The PDK used here is IHP SG13G2 with a modified .lib file: the timing, capacitance and power values were changed, while the .lef, .gds and wire RC files are unchanged. All results below are for the modified .lib, and differ from what the original PDK gives.

$ cat src/rtl/create_msg_queue.sv
// Request queue between session_manager and the create message stage: buffers
// message requests, merges duplicate heartbeats and launches one at a time.
module create_msg_queue #(
  parameter int unsigned NUM_HOST    = 8,
  parameter int unsigned VALUE_WIDTH = 32,
  parameter int unsigned SIZE        = 8,
  parameter int unsigned DEPTH_LOG2  = 2,
  parameter int unsigned WDOG_CYCLES = 1023
) (
  input  logic                   clk,
  input  logic                   rst,
  input  logic                   initiate_msg_i,
  input  logic [3:0]             create_message_i,
  input  logic [NUM_HOST-1:0]    host_i,
  input  logic [VALUE_WIDTH-1:0] targetCompId_i,
  input  logic [SIZE-1:0]        s_v_targetCompId_i,
  input  logic                   busy_i,
  input  logic                   done_i,
  output logic                   start_o,
  output logic [3:0]             msg_type_o,
  output logic [NUM_HOST-1:0]    host_o,
  output logic [VALUE_WIDTH-1:0] targetCompId_o,
  output logic [SIZE-1:0]        s_v_targetCompId_o,
  output logic                   full_o,
  output logic [DEPTH_LOG2:0]    count_o,
  output logic                   drop_o,
  output logic                   wdog_err_o
);

  localparam int unsigned DEPTH  = 1 << DEPTH_LOG2;
  localparam int unsigned PTR_W  = DEPTH_LOG2;
  localparam int unsigned CNT_W  = DEPTH_LOG2 + 1;
  localparam int unsigned WDOG_W = $clog2(WDOG_CYCLES + 1);
  localparam logic [3:0]  MSG_HEARTBEAT = 4'h3;

  typedef struct packed {
    logic [3:0]             msg_type;
    logic [NUM_HOST-1:0]    host;
    logic [VALUE_WIDTH-1:0] comp_id;
    logic [SIZE-1:0]        size;
  } entry_t;

  typedef enum logic [1:0] {
    IDLE      = 2'd0,
    ISSUE     = 2'd1,
    WAIT_DONE = 2'd2
  } state_t;

  state_t              state_q, state_d;
  entry_t              fifo_q [DEPTH];
  entry_t              entry_in;
  entry_t              out_q, out_d;
  logic [PTR_W-1:0]    wr_ptr_q, wr_ptr_d;
  logic [PTR_W-1:0]    rd_ptr_q, rd_ptr_d;
  logic [CNT_W-1:0]    count_q, count_d;
  logic                full_q, full_d;
  logic                drop_q, drop_d;
  logic                start_q, start_d;
  logic                err_q, err_d;
  logic [WDOG_W-1:0]   wdog_q, wdog_d;
  logic                push_req, push, pop, hb_dup, overflow;
  logic [PTR_W-1:0]    off, idx;

  assign entry_in = '{msg_type: create_message_i, host: host_i,
                      comp_id: targetCompId_i, size: s_v_targetCompId_i};

  // Queue bookkeeping; the entry being launched this cycle no longer counts for merging
  always_comb begin
    push_req = initiate_msg_i && (create_message_i != 4'h0);
    pop      = (state_q == IDLE) && (count_q != '0) && !busy_i;
    hb_dup   = 1'b0;
    off      = '0;
    idx      = '0;
    for (int i = 0; i < int'(DEPTH); i++) begin
      idx = PTR_W'(i);
      off = idx - rd_ptr_q;
      if ((CNT_W'(off) < count_q) && !(pop && (off == '0)) &&
          (fifo_q[idx].msg_type == MSG_HEARTBEAT) && (fifo_q[idx].host == host_i)) begin
        hb_dup = 1'b1;
      end
    end
    hb_dup   = hb_dup && (create_message_i == MSG_HEARTBEAT);
    overflow = (count_q == CNT_W'(DEPTH)) && !pop;
    push     = push_req && !hb_dup && !overflow;
    drop_d   = push_req && (hb_dup || overflow);
    wr_ptr_d = push ? wr_ptr_q + PTR_W'(1) : wr_ptr_q;
    rd_ptr_d = pop  ? rd_ptr_q + PTR_W'(1) : rd_ptr_q;
    count_d  = count_q + CNT_W'(push) - CNT_W'(pop);
    full_d   = (count_d == CNT_W'(DEPTH));
  end

  // Launch FSM: next state, registered launch outputs and watchdog
  always_comb begin
    state_d = state_q;
    out_d   = out_q;
    start_d = 1'b0;
    err_d   = 1'b0;
    wdog_d  = wdog_q;
    case (state_q)
      IDLE: begin
        if (pop) begin
          state_d = ISSUE;
          start_d = 1'b1;
          out_d   = fifo_q[rd_ptr_q];
        end
      end
      ISSUE: begin
        state_d = WAIT_DONE;
        wdog_d  = '0;
      end
      WAIT_DONE: begin
        if (done_i) begin
          state_d = IDLE;
        end else if (wdog_q == WDOG_W'(WDOG_CYCLES - 1)) begin
          state_d = IDLE;
          err_d   = 1'b1;
        end else begin
          wdog_d = wdog_q + WDOG_W'(1);
        end
      end
      default: state_d = IDLE;
    endcase
  end

  always_ff @(posedge clk) begin
    if (push) begin
      fifo_q[wr_ptr_q] <= entry_in;
    end
  end

  always_ff @(posedge clk or negedge rst) begin
    if (!rst) begin
      state_q  <= IDLE;
      out_q    <= '0;
      wr_ptr_q <= '0;
      rd_ptr_q <= '0;
      count_q  <= '0;
      full_q   <= 1'b0;
      drop_q   <= 1'b0;
      start_q  <= 1'b0;
      err_q    <= 1'b0;
      wdog_q   <= '0;
    end else begin
      state_q  <= state_d;
      out_q    <= out_d;
      wr_ptr_q <= wr_ptr_d;
      rd_ptr_q <= rd_ptr_d;
      count_q  <= count_d;
      full_q   <= full_d;
      drop_q   <= drop_d;
      start_q  <= start_d;
      err_q    <= err_d;
      wdog_q   <= wdog_d;
    end
  end

  assign start_o            = start_q;
  assign msg_type_o         = out_q.msg_type;
  assign host_o             = out_q.host;
  assign targetCompId_o     = out_q.comp_id;
  assign s_v_targetCompId_o = out_q.size;
  assign full_o             = full_q;
  assign count_o            = count_q;
  assign drop_o             = drop_q;
  assign wdog_err_o         = err_q;

endmodule

$ cat config.mk
export PLATFORM = ihp-sg13g2
export DESIGN_NAME = create_msg_queue
export DESIGN_NICKNAME = d
export VERILOG_FILES = /design/src/rtl/create_msg_queue.sv
export SDC_FILE = /design/constraint.sdc
export NUM_CORES = 1
export LEC_CHECK = 0
export BUFFER_PORTS_ARGS = -buffer_cell sg13g2_buf_2
export CELL_PAD_IN_SITES_DETAIL_PLACEMENT = 0
export CELL_PAD_IN_SITES_GLOBAL_PLACEMENT = 2
export CORE_ASPECT_RATIO = 0.7
export CORE_MARGIN = 18
export CORE_UTILIZATION = 49
export DETAILED_ROUTE_END_ITERATION = 10
export LIB_FILES = /design/modified/sg13g2_stdcell_typ_1p20V_25C.lib
export PLACE_DENSITY = 0.87
export SYNTH_ARGS = -nofsm -noshare
export SYNTH_HDL_FRONTEND = slang
export SYNTH_SLANG_ARGS = --single-unit
$ cat constraint.sdc
create_clock -name clk -period 4 [get_ports clk]
set_input_delay 0.6 -clock clk [delete_from_list [all_inputs] [get_ports clk]]
set_output_delay 0.6 -clock clk [all_outputs]
set_load 0.01 [all_outputs]
$ cat ihp-sg13g2_excerpts/config.mk
# Excerpt of ihp-sg13g2/config.mk
# The design's config.mk overrides what is set with ?=.
export DONT_USE_CELLS += \
sg13g2_lgcp_1 \
sg13g2_sighold \
sg13g2_slgcp_1 \
sg13g2_dfrbp_2
export IO_PLACER_V ?= Metal2
export IO_PLACER_H ?= Metal3
export MIN_ROUTING_LAYER    ?= Metal2
export MAX_ROUTING_LAYER    ?= Metal5
$ cat ihp-sg13g2_excerpts/tech.lef
# Excerpt of ihp-sg13g2/lef/sg13g2_tech.lef
LAYER Metal2
  TYPE ROUTING ;
  DIRECTION VERTICAL ;
  PITCH 0.48 ;
  WIDTH 0.20 ;
END Metal2
LAYER Metal3
  TYPE ROUTING ;
  DIRECTION HORIZONTAL ;
  PITCH 0.42 ;
  WIDTH 0.20 ;
END Metal3
LAYER Metal4
  TYPE ROUTING ;
  DIRECTION VERTICAL ;
  PITCH 0.48 ;
  WIDTH 0.20 ;
END Metal4
LAYER Metal5
  TYPE ROUTING ;
  DIRECTION HORIZONTAL ;
  PITCH 0.42 ;
  WIDTH 0.20 ;
END Metal5
# Excerpt of ihp-sg13g2/lef/sg13g2_stdcell.lef
SITE CoreSite
  CLASS CORE ;
  SIZE 0.48 BY 3.78 ;
END CoreSite
$ cat ihp-sg13g2_excerpts/setRC.tcl
# Excerpt of ihp-sg13g2/setRC.tcl
# Resistance in kohm and capacitance in pF, per um of wire. Final timing uses extracted values instead.
set_layer_rc -layer Metal2 -resistance 2.53519E-03 -capacitance 1.69121E-04
set_layer_rc -layer Metal3 -resistance 1.54329E-03 -capacitance 1.82832E-04
set_layer_rc -layer Metal4 -resistance 6.31424E-04 -capacitance 1.66454E-04
set_layer_rc -layer Metal5 -resistance 6.84051E-04 -capacitance 8.57431E-05
set_wire_rc -signal -resistance 2.07259E-03 -capacitance 1.73072E-04
set_wire_rc -clock -resistance 2.48603E-03 -capacitance 1.44812E-04
$ cat ihp-sg13g2_excerpts/modified/cells.lib
/* modified .lib: these are not the original PDK's values */
/* Excerpt of the modified library that the flow read. Cells: for some kinds of gate, the type with
   the most total area after synthesis of run 1. It also covers part of the worst setup path after
   layout of run 1. Delay tables are given for some arcs of that path, cut to the rows and columns
   near its slews and loads. Where several tables fit an arc's edges, the slowest sets its delay;
   tables that set no delay on this path are left out. The other tables are samples, cut to their
   first index points. Other cells, attributes and tables are omitted. */
/* /design/modified/sg13g2_stdcell_typ_1p20V_25C.lib (modified) */
library (sg13g2_stdcell_typ_1p20V_25C) {
  delay_model : table_lookup;
  capacitive_load_unit (1,pf);
  leakage_power_unit : "1pW";
  time_unit : "1ns";
  voltage_unit : "1V";
  nom_voltage : 1.2;
  power_lut_template (POWER_7x7ds1) {
    variable_1 : input_transition_time;
    variable_2 : total_output_net_capacitance;
  }
  lu_table_template (TIMING_DELAY_7x7ds1) {
    variable_1 : input_net_transition;
    variable_2 : total_output_net_capacitance;
  }
  power_lut_template (passive_POWER_7x1ds1) {
    variable_1 : input_transition_time;
  }
  cell (sg13g2_a21o_1) {
    area : 12.7008;
    pin (X) {
      direction : "output";
      function : "((A1*A2)+B1)";
      timing () {
        related_pin : "A1";
        timing_sense : positive_unate;
        timing_type : combinational;
        when : "!B1";
        cell_fall (TIMING_DELAY_7x7ds1) {
          index_1 ("0.174, 0.3294");
          index_2 ("0.001, 0.0234");
          values ( \
            "0.170404, 0.249697", \
            "0.205505, 0.289188" \
          );
        }
      }
    }
    pin (A1) {
      direction : "input";
      capacitance : 0.00317957;
    }
    pin (A2) {
      direction : "input";
      capacitance : 0.00328459;
    }
    pin (B1) {
      direction : "input";
      capacitance : 0.00307901;
    }
  }
  cell (sg13g2_a21oi_1) {
    area : 9.072;
    cell_leakage_power : 177.439;
    pin (Y) {
      direction : "output";
      function : "!((A1*A2)+B1)";
    }
    pin (A1) {
      direction : "input";
      capacitance : 0.00352629;
    }
    pin (A2) {
      direction : "input";
      capacitance : 0.0035679;
    }
    pin (B1) {
      direction : "input";
      capacitance : 0.0033676;
    }
  }
  cell (sg13g2_and2_1) {
    area : 9.072;
    cell_leakage_power : 184.397;
    pin (X) {
      direction : "output";
      function : "(A*B)";
    }
    pin (A) {
      direction : "input";
      capacitance : 0.00274596;
    }
    pin (B) {
      direction : "input";
      capacitance : 0.00273901;
    }
  }
  cell (sg13g2_and4_1) {
    area : 14.5152;
    pin (X) {
      direction : "output";
      function : "(A*B*C*D)";
      timing () {
        related_pin : "B";
        timing_sense : positive_unate;
        timing_type : combinational;
        cell_fall (TIMING_DELAY_7x7ds1) {
          index_1 ("0.0966, 0.174, 0.3294");
          index_2 ("0.001, 0.0234");
          values ( \
            "0.15447, 0.239582", \
            "0.190605, 0.278188", \
            "0.242776, 0.336164" \
          );
        }
      }
    }
    pin (A) {
      direction : "input";
      capacitance : 0.00255935;
    }
    pin (B) {
      direction : "input";
      capacitance : 0.00269545;
    }
    pin (C) {
      direction : "input";
      capacitance : 0.00269049;
    }
    pin (D) {
      direction : "input";
      capacitance : 0.00269908;
    }
  }
  cell (sg13g2_buf_16) {
    area : 45.36;
    cell_leakage_power : 1426.95;
    pin (X) {
      direction : "output";
      function : "A";
      internal_power () {
        related_pin : "A";
        rise_power (POWER_7x7ds1) {
          index_1 ("0.0186, 0.0966, 0.174");
          index_2 ("0.001, 0.3744, 0.624");
          values ( \
            "0.0820372, 0.0912938, 0.0919108", \
            "0.0807472, 0.0871721, 0.0893043", \
            "0.0820613, 0.085764, 0.0864023" \
          );
        }
      }
    }
    pin (A) {
      direction : "input";
      capacitance : 0.0194369;
    }
  }
  cell (sg13g2_buf_4) {
    area : 14.5152;
    pin (X) {
      direction : "output";
      function : "A";
      timing () {
        related_pin : "A";
        timing_sense : positive_unate;
        timing_type : combinational;
        cell_rise (TIMING_DELAY_7x7ds1) {
          index_1 ("0.6408, 1.263");
          index_2 ("0.001, 0.0936");
          values ( \
            "0.210334, 0.288638", \
            "0.288617, 0.380292" \
          );
        }
      }
    }
    pin (A) {
      direction : "input";
      capacitance : 0.00422045;
    }
  }
  cell (sg13g2_dfrbpq_1) {
    area : 48.9888;
    cell_leakage_power : 423.728;
    pin (Q) {
      direction : "output";
      function : "IQ";
      timing () {
        related_pin : "CLK";
        timing_sense : non_unate;
        timing_type : rising_edge;
        cell_fall (TIMING_DELAY_7x7ds1) {
          index_1 ("0.0186, 0.0966");
          index_2 ("0.001, 0.0234");
          values ( \
            "0.189771, 0.257215", \
            "0.23603, 0.303629" \
          );
        }
      }
    }
    pin (CLK) {
      direction : "input";
      capacitance : 0.00393295;
      internal_power () {
        rise_power (passive_POWER_7x1ds1) {
          index_1 ("0.0186, 0.0966");
          values ( \
            "0.0115991, 0.0111935" \
          );
        }
      }
    }
    pin (D) {
      direction : "input";
      capacitance : 0.00201586;
    }
    pin (RESET_B) {
      direction : "input";
      capacitance : 0.00722306;
    }
    ff (IQ,IQN) {
      clear : "RESET_B'";
      clocked_on : "CLK";
      next_state : "D";
    }
  }
  cell (sg13g2_inv_1) {
    area : 5.4432;
    cell_leakage_power : 74.9738;
    pin (Y) {
      direction : "output";
      function : "!(A)";
      timing () {
        related_pin : "A";
        timing_sense : negative_unate;
        timing_type : combinational;
        cell_rise (TIMING_DELAY_7x7ds1) {
          index_1 ("0.0186, 0.0966, 0.174");
          index_2 ("0.001, 0.0234");
          values ( \
            "0.0230325, 0.0950845", \
            "0.0446134, 0.142664", \
            "0.0553944, 0.180354" \
          );
        }
      }
    }
    pin (A) {
      direction : "input";
      capacitance : 0.00306817;
    }
  }
  cell (sg13g2_mux2_1) {
    area : 18.144;
    cell_leakage_power : 310.387;
    pin (X) {
      direction : "output";
      function : "(!S*A0)+(S*A1)";
      timing () {
        related_pin : "S";
        timing_sense : negative_unate;
        timing_type : combinational;
        when : "(A0 * !A1)";
        cell_fall (TIMING_DELAY_7x7ds1) {
          index_1 ("0.0186, 0.0966");
          index_2 ("0.001, 0.0234");
          values ( \
            "0.120588, 0.178075", \
            "0.149633, 0.207057" \
          );
        }
      }
      internal_power () {
        related_pin : "S";
        rise_power (POWER_7x7ds1) {
          index_1 ("0.0186, 0.0966, 0.174");
          index_2 ("0.001, 0.0234, 0.039");
          values ( \
            "0.0103475, 0.0107814, 0.0108128", \
            "0.0102434, 0.0106553, 0.0107218", \
            "0.0102078, 0.010539, 0.0106092" \
          );
        }
      }
    }
    pin (A0) {
      direction : "input";
      capacitance : 0.00328105;
    }
    pin (A1) {
      direction : "input";
      capacitance : 0.00340384;
    }
    pin (S) {
      direction : "input";
      capacitance : 0.00595937;
    }
  }
  cell (sg13g2_nand4_1) {
    area : 10.8864;
    cell_leakage_power : 79.6675;
    pin (Y) {
      direction : "output";
      function : "!(A*B*C*D)";
      timing () {
        related_pin : "C";
        timing_sense : negative_unate;
        timing_type : combinational;
        cell_fall (TIMING_DELAY_7x7ds1) {
          index_1 ("0.0186, 0.0966");
          index_2 ("0.001, 0.0234");
          values ( \
            "0.0966114, 0.313679", \
            "0.127905, 0.350264" \
          );
        }
      }
    }
    pin (A) {
      direction : "input";
      capacitance : 0.00364621;
    }
    pin (B) {
      direction : "input";
      capacitance : 0.00382313;
    }
    pin (C) {
      direction : "input";
      capacitance : 0.00384692;
    }
    pin (D) {
      direction : "input";
      capacitance : 0.00380916;
    }
  }
  cell (sg13g2_nor2_1) {
    area : 7.2576;
    cell_leakage_power : 148.433;
    pin (Y) {
      direction : "output";
      function : "!(A+B)";
    }
    pin (A) {
      direction : "input";
      capacitance : 0.00398329;
    }
    pin (B) {
      direction : "input";
      capacitance : 0.00382397;
    }
  }
  cell (sg13g2_nor3_1) {
    area : 9.072;
    pin (Y) {
      direction : "output";
      function : "!(A+B+C)";
      timing () {
        related_pin : "C";
        timing_sense : negative_unate;
        timing_type : combinational;
        cell_rise (TIMING_DELAY_7x7ds1) {
          index_1 ("0.0186, 0.0966");
          index_2 ("0.039, 0.0648, 0.108");
          values ( \
            "0.592701, 0.933296, 1.50305", \
            "0.63793, 0.97946, 1.5514" \
          );
        }
      }
    }
    pin (A) {
      direction : "input";
      capacitance : 0.00394438;
    }
    pin (B) {
      direction : "input";
      capacitance : 0.00395916;
    }
    pin (C) {
      direction : "input";
      capacitance : 0.00379738;
    }
  }
  cell (sg13g2_o21ai_1) {
    area : 9.072;
    cell_leakage_power : 207.69;
    pin (Y) {
      direction : "output";
      function : "!((A1+A2)*B1)";
      timing () {
        related_pin : "A1";
        timing_sense : negative_unate;
        timing_type : combinational;
        cell_rise (TIMING_DELAY_7x7ds1) {
          index_1 ("0.0186, 0.0966");
          index_2 ("0.001, 0.0234, 0.039");
          values ( \
            "0.0882308, 0.295188, 0.436899", \
            "0.12586, 0.337962, 0.480047" \
          );
        }
      }
    }
    pin (A1) {
      direction : "input";
      capacitance : 0.00340527;
    }
    pin (A2) {
      direction : "input";
      capacitance : 0.00337401;
    }
    pin (B1) {
      direction : "input";
      capacitance : 0.00324173;
    }
  }
  cell (sg13g2_or2_2) {
    area : 10.8864;
    pin (X) {
      direction : "output";
      function : "(A+B)";
      timing () {
        related_pin : "A";
        timing_sense : positive_unate;
        timing_type : combinational;
        cell_fall (TIMING_DELAY_7x7ds1) {
          index_1 ("0.0186, 0.0966");
          index_2 ("0.001, 0.0468");
          values ( \
            "0.129009, 0.212949", \
            "0.161811, 0.24631" \
          );
        }
      }
    }
    pin (A) {
      direction : "input";
      capacitance : 0.00294731;
    }
    pin (B) {
      direction : "input";
      capacitance : 0.00274036;
    }
  }
  cell (sg13g2_or3_1) {
    area : 12.7008;
    cell_leakage_power : 146.308;
    pin (X) {
      direction : "output";
      function : "(A+B+C)";
    }
    pin (A) {
      direction : "input";
      capacitance : 0.00311308;
    }
    pin (B) {
      direction : "input";
      capacitance : 0.00303316;
    }
    pin (C) {
      direction : "input";
      capacitance : 0.0028837;
    }
  }
  cell (sg13g2_tiehi) {
    area : 7.2576;
    cell_leakage_power : 58.6468;
    pin (L_HI) {
      direction : "output";
      function : "1";
    }
  }
  cell (sg13g2_xor2_1) {
    area : 14.5152;
    cell_leakage_power : 227.325;
    pin (X) {
      direction : "output";
      function : "(A^B)";
      timing () {
        related_pin : "A";
        timing_sense : non_unate;
        timing_type : combinational;
        cell_rise (TIMING_DELAY_7x7ds1) {
          index_1 ("0.0186, 0.0966, 0.174");
          index_2 ("0.001, 0.0234, 0.039");
          values ( \
            "0.0610752, 0.198294, 0.292274", \
            "0.0908332, 0.232718, 0.327004", \
            "0.109044, 0.261695, 0.356771" \
          );
        }
      }
    }
    pin (A) {
      direction : "input";
      capacitance : 0.00787102;
    }
    pin (B) {
      direction : "input";
      capacitance : 0.00703579;
    }
  }
}
(results with the modified .lib)
* Cells and area after synthesis of run 1, for the excerpt's cell types *
cells by type
  cell type         count  area (µm²)
  dfrbpq_1          283    13863.8
  mux2_1            259    4699.3
  buf_16            8      362.9
  xor2_1            20     290.3
  a21oi_1           27     244.9
  o21ai_1           22     199.6
  nor2_1            19     137.9
  nand4_1           11     119.8
  nor3_1            13     117.9
  and2_1            9      81.6
  or3_1             4      50.8
  inv_1             9      49.0
  or2_2             3      32.7
  a21o_1            2      25.4
  and4_1            1      14.5
  buf_4             1      14.5
  tiehi             1      7.3
  other types (21)  193    3628.7
  all cells         885    23940.9

* Slew, load and delay along the final worst setup path of run 1 *
With extracted wires. A load is pins plus wire; the timer also models wire resistance, so a delay can differ from the table's value at that load.

start of the path
  path type = reg-to-reg
  launch clock arrival = 0.2610 ns

arc by arc
  cell type  timing arc  transitions   input wire delay (ns)  slew at the input (ns)  fanout  output load (pF)  cell delay (ns)  output arrival (ns)
  dfrbpq_1   CLK -> Q    rise -> fall  0.0000                 0.0240                  3       0.0127            0.2281           0.4890
  nor2_1     A -> Y      fall -> rise  0.0000                 0.0580                  3       0.0312            0.3519           0.8410
  a221oi_1   A2 -> Y     rise -> fall  0.0010                 0.4027                  1       0.0045            0.2190           1.0610
  and4_1     B -> X      fall -> fall  0.0000                 0.1480                  2       0.0117            0.2199           1.2810
  nand3_1    B -> Y      fall -> rise  0.0002                 0.0714                  1       0.0066            0.0816           1.3627
  nand4_1    C -> Y      rise -> fall  0.0001                 0.0749                  2       0.0083            0.1910           1.5538
  a21o_1     A1 -> X     fall -> fall  0.0000                 0.2020                  2       0.0105            0.2105           1.7643
  or2_2      A -> X      fall -> fall  0.0001                 0.0599                  2       0.0172            0.1760           1.9404
  nor3_1     C -> Y      fall -> rise  0.0004                 0.0565                  8       0.0632            0.9335           2.8742
  buf_4      A -> X      rise -> rise  0.0005                 1.2059                  8       0.0666            0.3439           3.2186
  buf_2      A -> X      rise -> rise  0.0009                 0.0983                  6       0.0510            0.1436           3.3632
  mux2_1     S -> X      rise -> fall  0.0002                 0.0930                  1       0.0056            0.1601           3.5235

at the end point
  data arrival time = 3.5235 ns
  required time = 4.1181 ns
  slack = 0.5945 ns

(results with the modified .lib)
==> impl_metrics.toml, run 1 <==
[min_path]
hp-class = "flip-flop to flip-flop"
hp-start = "s_v_targetCompId_o[3]"

[die]
core_mm2 = 0.04781
core.rowCount = 48
pin_count = 116
start_util_pct = 50.07
die_area_mm2 = 0.06632
die_w_um = 300.2
tap-cell-count = 0
die_h_um = 220.9

[layout]
n_fill_cell = 2304
antennaDiodeCount = 0
drive_gt1_share_pct = 14.80
nNetsFinal = 1331
final_cells = 1277
area_delta_synth_final_pct = 17.75

[global_route]
grt_usage_pct = 8.058
grt_pass1_vias = 8709
grt-ovfl-total = 0
grt_max_degree = 9
antenna_found_initial = 0
grt_pass1_wl_um = 62520

[sta]
timing.fmax_mhz = 293.6
slew_violations = 0
drv_fanout = 0
rsz0062_at_grt = "no"
worst_pin_slew_ns = 1.206
fin_crit_sh_pct = 85.14
tns_ns = 0
hold_viol_final = 0
clock_skew_ns = 0.005762
period_minus_slack_ns = 3.405
max-slew-margin-rel_pct = 51.91
setup_viol = 0

[setup_path]
crit_type = "flip-flop to flip-flop"
rrSetupSlack_ns = 0.59
critical_path_required_ns = 4.12
worst_setup_path_end_kind = "flip-flop"
setup.worst_path.start = "count_o[2]"
crit_arrival_ns = 3.52
cp-start-kind = "flip-flop"
cp_max_fo = 8
r2r_start = "count_o[2]"

[cts]
htreeDepth = 3
postCtsSetupBuffers = 0
cts_buffers = 45
root_buffer = "buf_8"
cts-hold-fix-buffers = 0
clock_latency_ns = 0.26
clkTransAtPathRegs_ns = 0.02
clk_path_buf_depth = 3
cts_sinks = 283
tritoncts = "done"
cts_resized = 0

[placed_design]
hpwl_um = 30360
place_inst = 1227
portBuffers = 115
gp_congestion = 0.4894

[status]
status = "finished, final reports clean"

[synthesis]
syn_area_per_cell_um2 = 27.05
synth.yosys.seq_area_share_pct = 57.91
synthCells = 885
synthFlopType = "dfrbpq_1"
netlist_area_mm2 = 0.02394
synth_cell_types = 38
yosysWarnings = 1
ys_seq_elements = 283

[drt]
ant_nets = 0
post_drt_wl_per_cell_um = 31.49
wl_um = 40210
vias = 7623
drc = 0
viasPerCell = 5.969
drt_iter0_drc = 219
dr.pass1.iters = 4

[run]
cap_violations = 0

[power_and_ir_drop]
p_leak_nw = 1461
power_density_mw_per_mm2 = 466.9
power_mw = 13.16
peakVddDrop_mv = 12.87
==> routing by layer <==
layer / track usage, % / wire, um
Metal5: 0 / 25
Metal4: 0 / 122
Metal3: 14.79 / 20080
Metal2: 17.67 / 19980
==> stage by stage <==
step | worst slack (ns) | util (%) | hold slack [ns] | area (um2)
after CTS | 0.5239 | 58.96 | 0.3577 | 28190
after global placement | 0.3927 | 54.63 | 0.3474 | 26120
after detailed placement | 0.3394 | 54.63 | 0.3489 | 26120
final | 0.5945 | 58.96 | 0.3531 | 28190
after global routing | 0.3148 | 58.96 | 0.3648 | 28190
after floorplan | 1.166 | - | 0.3378 | 25440
==> worst max-delay path, cell delays in order (launching register included) <==
cell      delay, ns
dfrbpq_1       0.23
nor2_1         0.35
a221oi_1       0.22
and4_1         0.22
nand3_1        0.08
nand4_1        0.19
a21o_1         0.21
or2_2          0.18
nor3_1         0.93
buf_4          0.34
buf_2          0.14
mux2_1         0.16
==> state kept, by name, indices dropped and copies added, names as in the netlist <==
register            cells
count_o                 3
drop_o                  1
fifo_q                208
full_o                  1
host_o                  8
msg_type_o              4
rd_ptr_q                2
s_v_targetCompId_o      8
start_o                 1
state_q                 2
targetCompId_o         32
wdog_err_o              1
wdog_q                 10
wr_ptr_q                2
==> area by class of cell <==
type | count | area, um2 | area share [%]
tie | 208 | 1510 | 5.355
sequential | 283 | 13860 | 49.18
inverter | 9 | 48.99 | 0.1738
timing repair buffer | 200 | 1704 | 6.044
clock buffer | 50 | 2072 | 7.350
multi-input combinational | 527 | 8992 | 31.90
==> cell usage after synthesis, types with 2 or more instances <==
| cell | number | share of area [%] |
|---|---|---|
| nor2b_1 | 8 | 0.30 |
| or4_1 | 2 | 0.12 |
| inv_1 | 9 | 0.20 |
| buf_8 | 13 | 1.3 |
| buf_2 | 18 | 0.68 |
| nor2_1 | 19 | 0.58 |
| nor3_1 | 13 | 0.49 |
| xor2_1 | 20 | 1.2 |
| buf_1 | 25 | 0.76 |
| or2_2 | 3 | 0.14 |
| and2_1 | 9 | 0.34 |
| a221oi_1 | 3 | 0.18 |
| xnor2_1 | 18 | 1.1 |
| nand2b_1 | 5 | 0.19 |
| nand3_1 | 10 | 0.38 |
| a21oi_1 | 27 | 1.0 |
| nor4_1 | 7 | 0.32 |
| buf_16 | 8 | 1.5 |
| mux2_2 | 5 | 0.42 |
| dfrbpq_1 | 283 | 58 |
| mux2_1 | 259 | 20 |
| o21ai_1 | 22 | 0.83 |
| or3_1 | 4 | 0.21 |
| nand4_1 | 11 | 0.50 |
| nand2_1 | 13 | 0.39 |
| a21o_1 | 2 | 0.11 |
| and3_1 | 4 | 0.21 |
| nand3b_1 | 3 | 0.16 |
| mux4_1 | 52 | 8.3 |
| a22oi_1 | 2 | 0.091 |
==> power by group <==
part,internal [mW],total (mW),switching [mW]
Clock,1.85,2.87,1.01
Combinational,2.22,3.60,1.38
Sequential,6.08,6.70,0.620
Total,10.2,13.2,3.01
==> cell families after synthesis <==
| logic type | Yosys count | share of synthesized area (%) |
|---|---|---|
| AND/OR/NAND/NOR | 117 | 4.699 |
| other | 1 | 0.03031 |
| buffers and inverters | 74 | 4.502 |
| XOR/XNOR | 38 | 2.304 |
| flip-flops | 283 | 57.91 |
| AO/OA/AOI/OAI | 56 | 2.235 |
| multiplexers | 316 | 28.32 |
==> worst paths after layout <==
| kind | to | cells after the start |
|---|---|---|
| max | fifo_q[0][48] | 11 |
| min | s_v_targetCompId_o[3] | 1 |
| max reg2reg | fifo_q[0][48] | 11 |
| min reg2reg | s_v_targetCompId_o[3] | 1 |
| max in group asynchronous | targetCompId_o[19] | 4 |
| min in group asynchronous | s_v_targetCompId_o[0] | 2 |
==> cells in the final DEF, fill, tap and decap left out, types with 2 or more instances in the layout <==
cell / count
nand3b_1: 3
a21o_1: 2
nor4_1: 7
inv_1: 9
nor2_1: 19
dfrbpq_1: 283
buf_4: 4
mux2_1: 259
nand2_1: 13
or4_1: 2
a221oi_1: 3
buf_1: 73
mux4_1: 52
o21ai_1: 22
xnor2_1: 18
nor2b_1: 8
xor2_1: 20
buf_16: 41
nor3_1: 13
buf_2: 123
tiehi: 208
a21oi_1: 27
nand2b_1: 5
or2_2: 3
nand3_1: 10
nand4_1: 11
and3_1: 4
or3_1: 4
buf_8: 9
and2_1: 9
mux2_2: 5
a22oi_1: 2
Note: power is estimated with default switching activity, not from simulation.
==> run 2, diff against run 1 <==
CORE_ASPECT_RATIO = unset   (was 0.7)
CORE_UTILIZATION = 35   (was 49)
PLACE_DENSITY = 0.65   (was 0.87)
(results with the modified .lib)
==> impl_metrics.toml, run 2 (synthesized netlist as in run 1, its figures left out) <==
[die]
pin_count = 116
die_h_um = 297.5
core_mm2 = 0.06712
start_util_pct = 35.67
die_area_mm2 = 0.08853
core.rowCount = 68
die_w_um = 297.5
tap-cell-count = 0

[cts]
cts_sinks = 283
postCtsSetupBuffers = 0
cts-hold-fix-buffers = 0
clkTransAtPathRegs_ns = 0.02
cts_resized = 0
root_buffer = "buf_8"
htreeDepth = 3
tritoncts = "done"
clk_path_buf_depth = 3
cts_buffers = 45
clock_latency_ns = 0.27

[drt]
drc = 0
ant_nets = 0
wl_um = 43190
post_drt_wl_per_cell_um = 33.69
dr.pass1.iters = 4
drt_iter0_drc = 316
vias = 7636
viasPerCell = 5.956

[global_route]
grt_pass1_wl_um = 65360
antenna_found_initial = 0
grt-ovfl-total = 0
grt_pass1_vias = 8765
grt_usage_pct = 6.435
grt_max_degree = 9

[power_and_ir_drop]
p_sw_share_pct = 22.95
p_leak_nw = 2659
peakVddDrop_mv = 5.648
power_mw = 13.16
p_int_mw = 10.14
power_density_mw_per_mm2 = 467.0
seqPwrFrac_pct = 50.9
pwr-share-comb_pct = 27.2
pwr-share-clk_pct = 21.9
power_switching_mw = 3.021

[sta]
timing.fmax_mhz = 304.8
slew_violations = 0
fin_crit_sh_pct = 82.02
max-slew-margin-rel_pct = 78.21
setup_viol = 0
hold_viol_final = 0
clock_skew_ns = 0.009598
drv_fanout = 0
tns_ns = 0
worst_pin_slew_ns = 0.5463
rsz0062_at_grt = "no"
timing.final.ws_setup_ns = 0.7191
period_minus_slack_ns = 3.281

[placed_design]
hpwl_um = 32750
portBuffers = 115
dpl_worst_slack_ns = 0.3890
gp_congestion = 0.4803

[setup_path]
worst_setup_path_end_kind = "flip-flop"
cp_max_fo = 8
critical_path_required_ns = 4.12
cp-start-kind = "primary input"
crit_type = "primary input to flip-flop"
crit_arrival_ns = 3.40
ff2ff_path_depth = 11

[layout]
n_fill_cell = 3874
final_common_cell = "dfrbpq_1"
largest_reg_flops = 208
seqCellArea_mm2 = 0.01386
area_delta_synth_final_pct = 17.75
antennaDiodeCount = 0
multi_input_area_mm2 = 0.008992
drive_gt1_share_pct = 14.12
nNetsFinal = 1336
mostFrequentLayoutCells = "dfrbpq_1 (283), mux2_1 (259), tiehi (208), buf_2 (119), buf_1 (86)"
max_flop_register = "fifo_q"

[status]
status = "finished, final reports clean"

[run]
cap_violations = 0

[min_path]
hold_depth = 1
hp-class = "flip-flop to flip-flop"
==> run 2: path summary, 6_finish.rpt <==
check	startpoint	endpoint	slack, ns
max	host_i[3]	fifo_q[3][14]	0.72
min	s_v_targetCompId_o[2]	s_v_targetCompId_o[2]	0.35
max reg2reg	fifo_q[2][48]	fifo_q[3][14]	0.74
min reg2reg	s_v_targetCompId_o[2]	s_v_targetCompId_o[2]	0.35
max in group asynchronous	rst	host_o[3]	2.58
min in group asynchronous	rst	wr_ptr_q[0]	0.65
==> run 2: final cells by class <==
type / count / area share, %
timing repair buffer: 205 / 6.044
inverter: 9 / 0.1738
clock buffer: 50 / 7.350
tie: 208 / 5.355
sequential: 283 / 49.18
multi-input combinational: 527 / 31.90
==> run 2: critical path, cell delays in order <==
cell and delay (ns):
buf_2 0.10, xor2_1 0.13, nor2_1 0.13, nand4_1 0.36
nor4_2 0.35, a21oi_1 0.20, nor3_2 0.41, nor2_2 0.27
nand3_1 0.28, buf_2 0.18, buf_1 0.19, mux2_1 0.18
==> run 2: per-stage QoR <==
step / utilization [%] / cells / area (um2) / hold slack (ns)
final: 42.00 / 1282 / 28190 / 0.3542
after global placement: 38.91 / 1232 / 26120 / 0.3466
after floorplan: - / 1092 / 25440 / 0.3378
after detailed placement: 38.91 / 1232 / 26120 / 0.3491
after CTS: 42.00 / 1282 / 28190 / 0.3590
after global routing: 42.00 / 1282 / 28190 / 0.3666
==> run 2: power by group through the flow <==
stage / clock network [mW] / registers (mW) / logic (mW)
2_1_floorplan: 0 / 6.58 / 2.92
3_3_place_gp: 0 / 6.75 / 3.65
3_5_place_dp: 0 / 6.76 / 3.65
4_1_cts: 2.92 / 6.73 / 3.67
5_1_grt: 3.03 / 6.84 / 3.91
6_report: 2.88 / 6.70 / 3.58
==> run 2: routing by layer <==
metal,vias up,global-route usage (%),part of all wire [%],wire (um)
Metal5,-,0,0,0
Metal4,0,0,0.49,213
Metal3,28,11.64,49,21320
Metal2,3500,14.33,50,21650
Metal1,4108,-,-,-
==> run 3, diff against run 2 <==
ABC_AREA = 1   (was unset)
PLACE_DENSITY = 0.72   (was 0.65)
clock period = 3.35 ns   (was 4 ns; I/O delays follow)
(results with the modified .lib)
==> impl_metrics.toml, run 3 <==
[setup_path]
cp_max_fo = 8
crit_slowest_cell = "dfrbpq_1"
cp_cell_sequence = "inv_1 > nand3_1 > inv_1 > nor2_2 > a21oi_1 > nand2_1 > nand2_1 > inv_1 > nand3_1 > nand2_2 > nand3_1 > inv_2 > nand2_1 > inv_1 > nand2_1 > buf_8 > buf_2 > o21ai_1"
crit_type = "flip-flop to flip-flop"
setup.worst_path.start = "count_o[2]"
critical_path_required_ns = 3.44
crit_arrival_ns = 2.92
worst_setup_path_end_kind = "flip-flop"
r2r_start = "count_o[2]"
ff2ff_path_depth = 18
r2r_end = "fifo_q[1][37]"
cp-start-kind = "flip-flop"
max_stage_delay_ns = 0.37
rrSetupSlack_ns = 0.52

[placed_design]
portBuffers = 115
gp_congestion = 0.4787
place_inst = 1766
hpwl_um = 36990

[cts]
root_buffer = "buf_8"
clk_path_buf_depth = 3
clkTransAtPathRegs_ns = 0.02
cts-hold-fix-buffers = 0
cts_buffers = 45
clock_latency_ns = 0.27
cts_sinks = 283
cts_resized = 0
htreeDepth = 3
tritoncts = "done"
postCtsSetupBuffers = 0

[layout]
utilization_pct = 42.76
final_cells = 1816
final_common_cell = "nand2_1"
area_delta_synth_final_pct = 21.15
drive_gt1_share_pct = 10.57
max_flop_register = "fifo_q"
mostFrequentLayoutCells = "nand2_1 (483), dfrbpq_1 (283), o21ai_1 (219), tiehi (208), buf_2 (122)"
nNetsFinal = 1870
n_fill_cell = 4136
antennaDiodeCount = 0
largest_reg_flops = 208

[sta]
setup_viol = 0
hold_ws_ns = 0.3545
clock_skew_ns = 0.01162
drv_fanout = 0
max-slew-margin-rel_pct = 84.74
slew_violations = 0
fin_crit_sh_pct = 84.44
tns_ns = 0
timing.fmax_mhz = 353.5
hold_viol_final = 0
worst_pin_slew_ns = 0.3826
period_minus_slack_ns = 2.829
rsz0062_at_grt = "no"

[synthesis]
synthTopCellsByArea = "dfrbpq_1 (59%), nand2_1 (15%), o21ai_1 (8.5%), mux2_1 (4.0%), nand4_1 (2.6%)"
netlist_area_mm2 = 0.02343
yosysTopAreaCell = "dfrbpq_1"
ys_seq_elements = 283
synthCells = 1394
synth.yosys.seq_area_share_pct = 59.18
synthFlopType = "dfrbpq_1"
synth_cell_types = 27
yosys.cell_count.top_type = "nand2_1"
synth_top_area_share_pct = 59.18
yosys-top-cells-count = "nand2_1 (483), dfrbpq_1 (283), o21ai_1 (219)"
syn_area_per_cell_um2 = 16.80
yosysWarnings = 1

[status]
status = "finished, final reports clean"

[drt]
drt_iter0_drc = 418
wl_um = 47730
dr.pass1.iters = 4
viasPerCell = 5.419
vias = 9840
drc = 0
ant_nets = 0
post_drt_wl_per_cell_um = 26.28

[global_route]
grt-ovfl-total = 0
grt_pass1_wl_um = 73690
grt_pass1_vias = 10660
grt_max_degree = 9
grt_usage_pct = 7.286
antenna_found_initial = 0

[die]
start_util_pct = 35.29
die_area_mm2 = 0.08685
core_mm2 = 0.06638
die_h_um = 294.7
die_w_um = 294.7
core.rowCount = 68
pin_count = 116
tap-cell-count = 0

[power_and_ir_drop]
p_leak_nw = 2527
power_density_mw_per_mm2 = 503.3
peakVddDrop_mv = 8.512

[min_path]
min_to = "s_v_targetCompId_o[4]"
hold_depth = 1
hp-start = "s_v_targetCompId_o[4]"
hp-class = "flip-flop to flip-flop"

[run]
cap_violations = 0
-- run 3: cell count changes after synthesis, moves of 12 or more --
cell     previous run  this run
nand2_1            13       483
o21ai_1            22       219
mux2_1            259        52
nor2_1             19        31
nand4_1            11        57
inv_1               9        95
buf_8              13         0
mux4_1             52         0
buf_1              25        43
xor2_1             20         6
nor3_1             13         1
buf_4               1        14
-- run 3: how the worst max path moves through the flow --
| stage | slack (ns) | cells after the start | endpoint |
|---|---|---|---|
| after floorplan | 0.84 | 18 | fifo_q[3][0] |
| after global placement | 0.40 | 20 | fifo_q[2][18] |
| after detailed placement | 0.41 | 18 | fifo_q[1][37] |
| after CTS | 0.47 | 19 | fifo_q[1][37] |
| after global routing | 0.20 | 19 | fifo_q[1][50] |
| final | 0.52 | 18 | fifo_q[1][37] |
-- run 3: metal layers --
layer / vias up / wire [um] / part of all wire [%] / global-route usage (%)
Metal5: - / 0 / 0 / 0
Metal4: 0 / 259 / 0.54 / 0.01974
Metal3: 51 / 23010 / 48 / 12.92
Metal2: 4398 / 24460 / 51 / 16.51
Metal1: 5391 / - / - / -
-- run 3: final cells by class --
| type | instances | area, um2 | area share [%] |
|---|---|---|---|
| clock buffers | 50 | 2072 | 7.301 |
| inverters | 99 | 546.1 | 1.924 |
| multi-input cells | 927 | 8248 | 29.06 |
| flip-flops and latches | 283 | 13860 | 48.85 |
| tie cells | 208 | 1510 | 5.319 |
| repair buffers | 249 | 2141 | 7.544 |
-- run 3: kinds of logic (layout without fill, tap and decap cells) --
kind of cell	count (synthesis)	count (layout)	synth area share, %
multiplexers	52	52	4.028
AO/OA/AOI/OAI	240	240	9.349
buffers and inverters	183	398	5.577
XOR/XNOR	31	31	1.921
flip-flops	283	283	59.18
AND/OR/NAND/NOR	604	604	19.91
other	1	208	0.03098
-- run 3: report_power, final --
part	switching [mW]	internal (mW)	total [mW]
combinational	1.94	1.29	3.23
clock	1.23	2.21	3.44
sequential	0.653	6.96	7.61
total	3.82	10.5	14.3
-- run 3: critical path, delay by kind of cell, from the launching register on --
| kind | cells | cell delay [ns] |
|---|---|---|
| and+or+nand+nor | 9 | 1.32 |
| buffers and inverters | 7 | 0.67 |
| DFF | 1 | 0.37 |
| AOI/OAI and AO/OA | 2 | 0.27 |
-- run 3: per-stage QoR --
stage / total power, mW / setup WS (ns) / instance area (um2)
finish: 14.28 / 0.5211 / 28380
global route: 15.06 / 0.1962 / 28380
CTS: 14.44 / 0.4688 / 28380
detailed placement: 10.96 / 0.4135 / 26310
global placement: 10.91 / 0.4049 / 26310
floorplan: 9.708 / 0.8398 / 24930
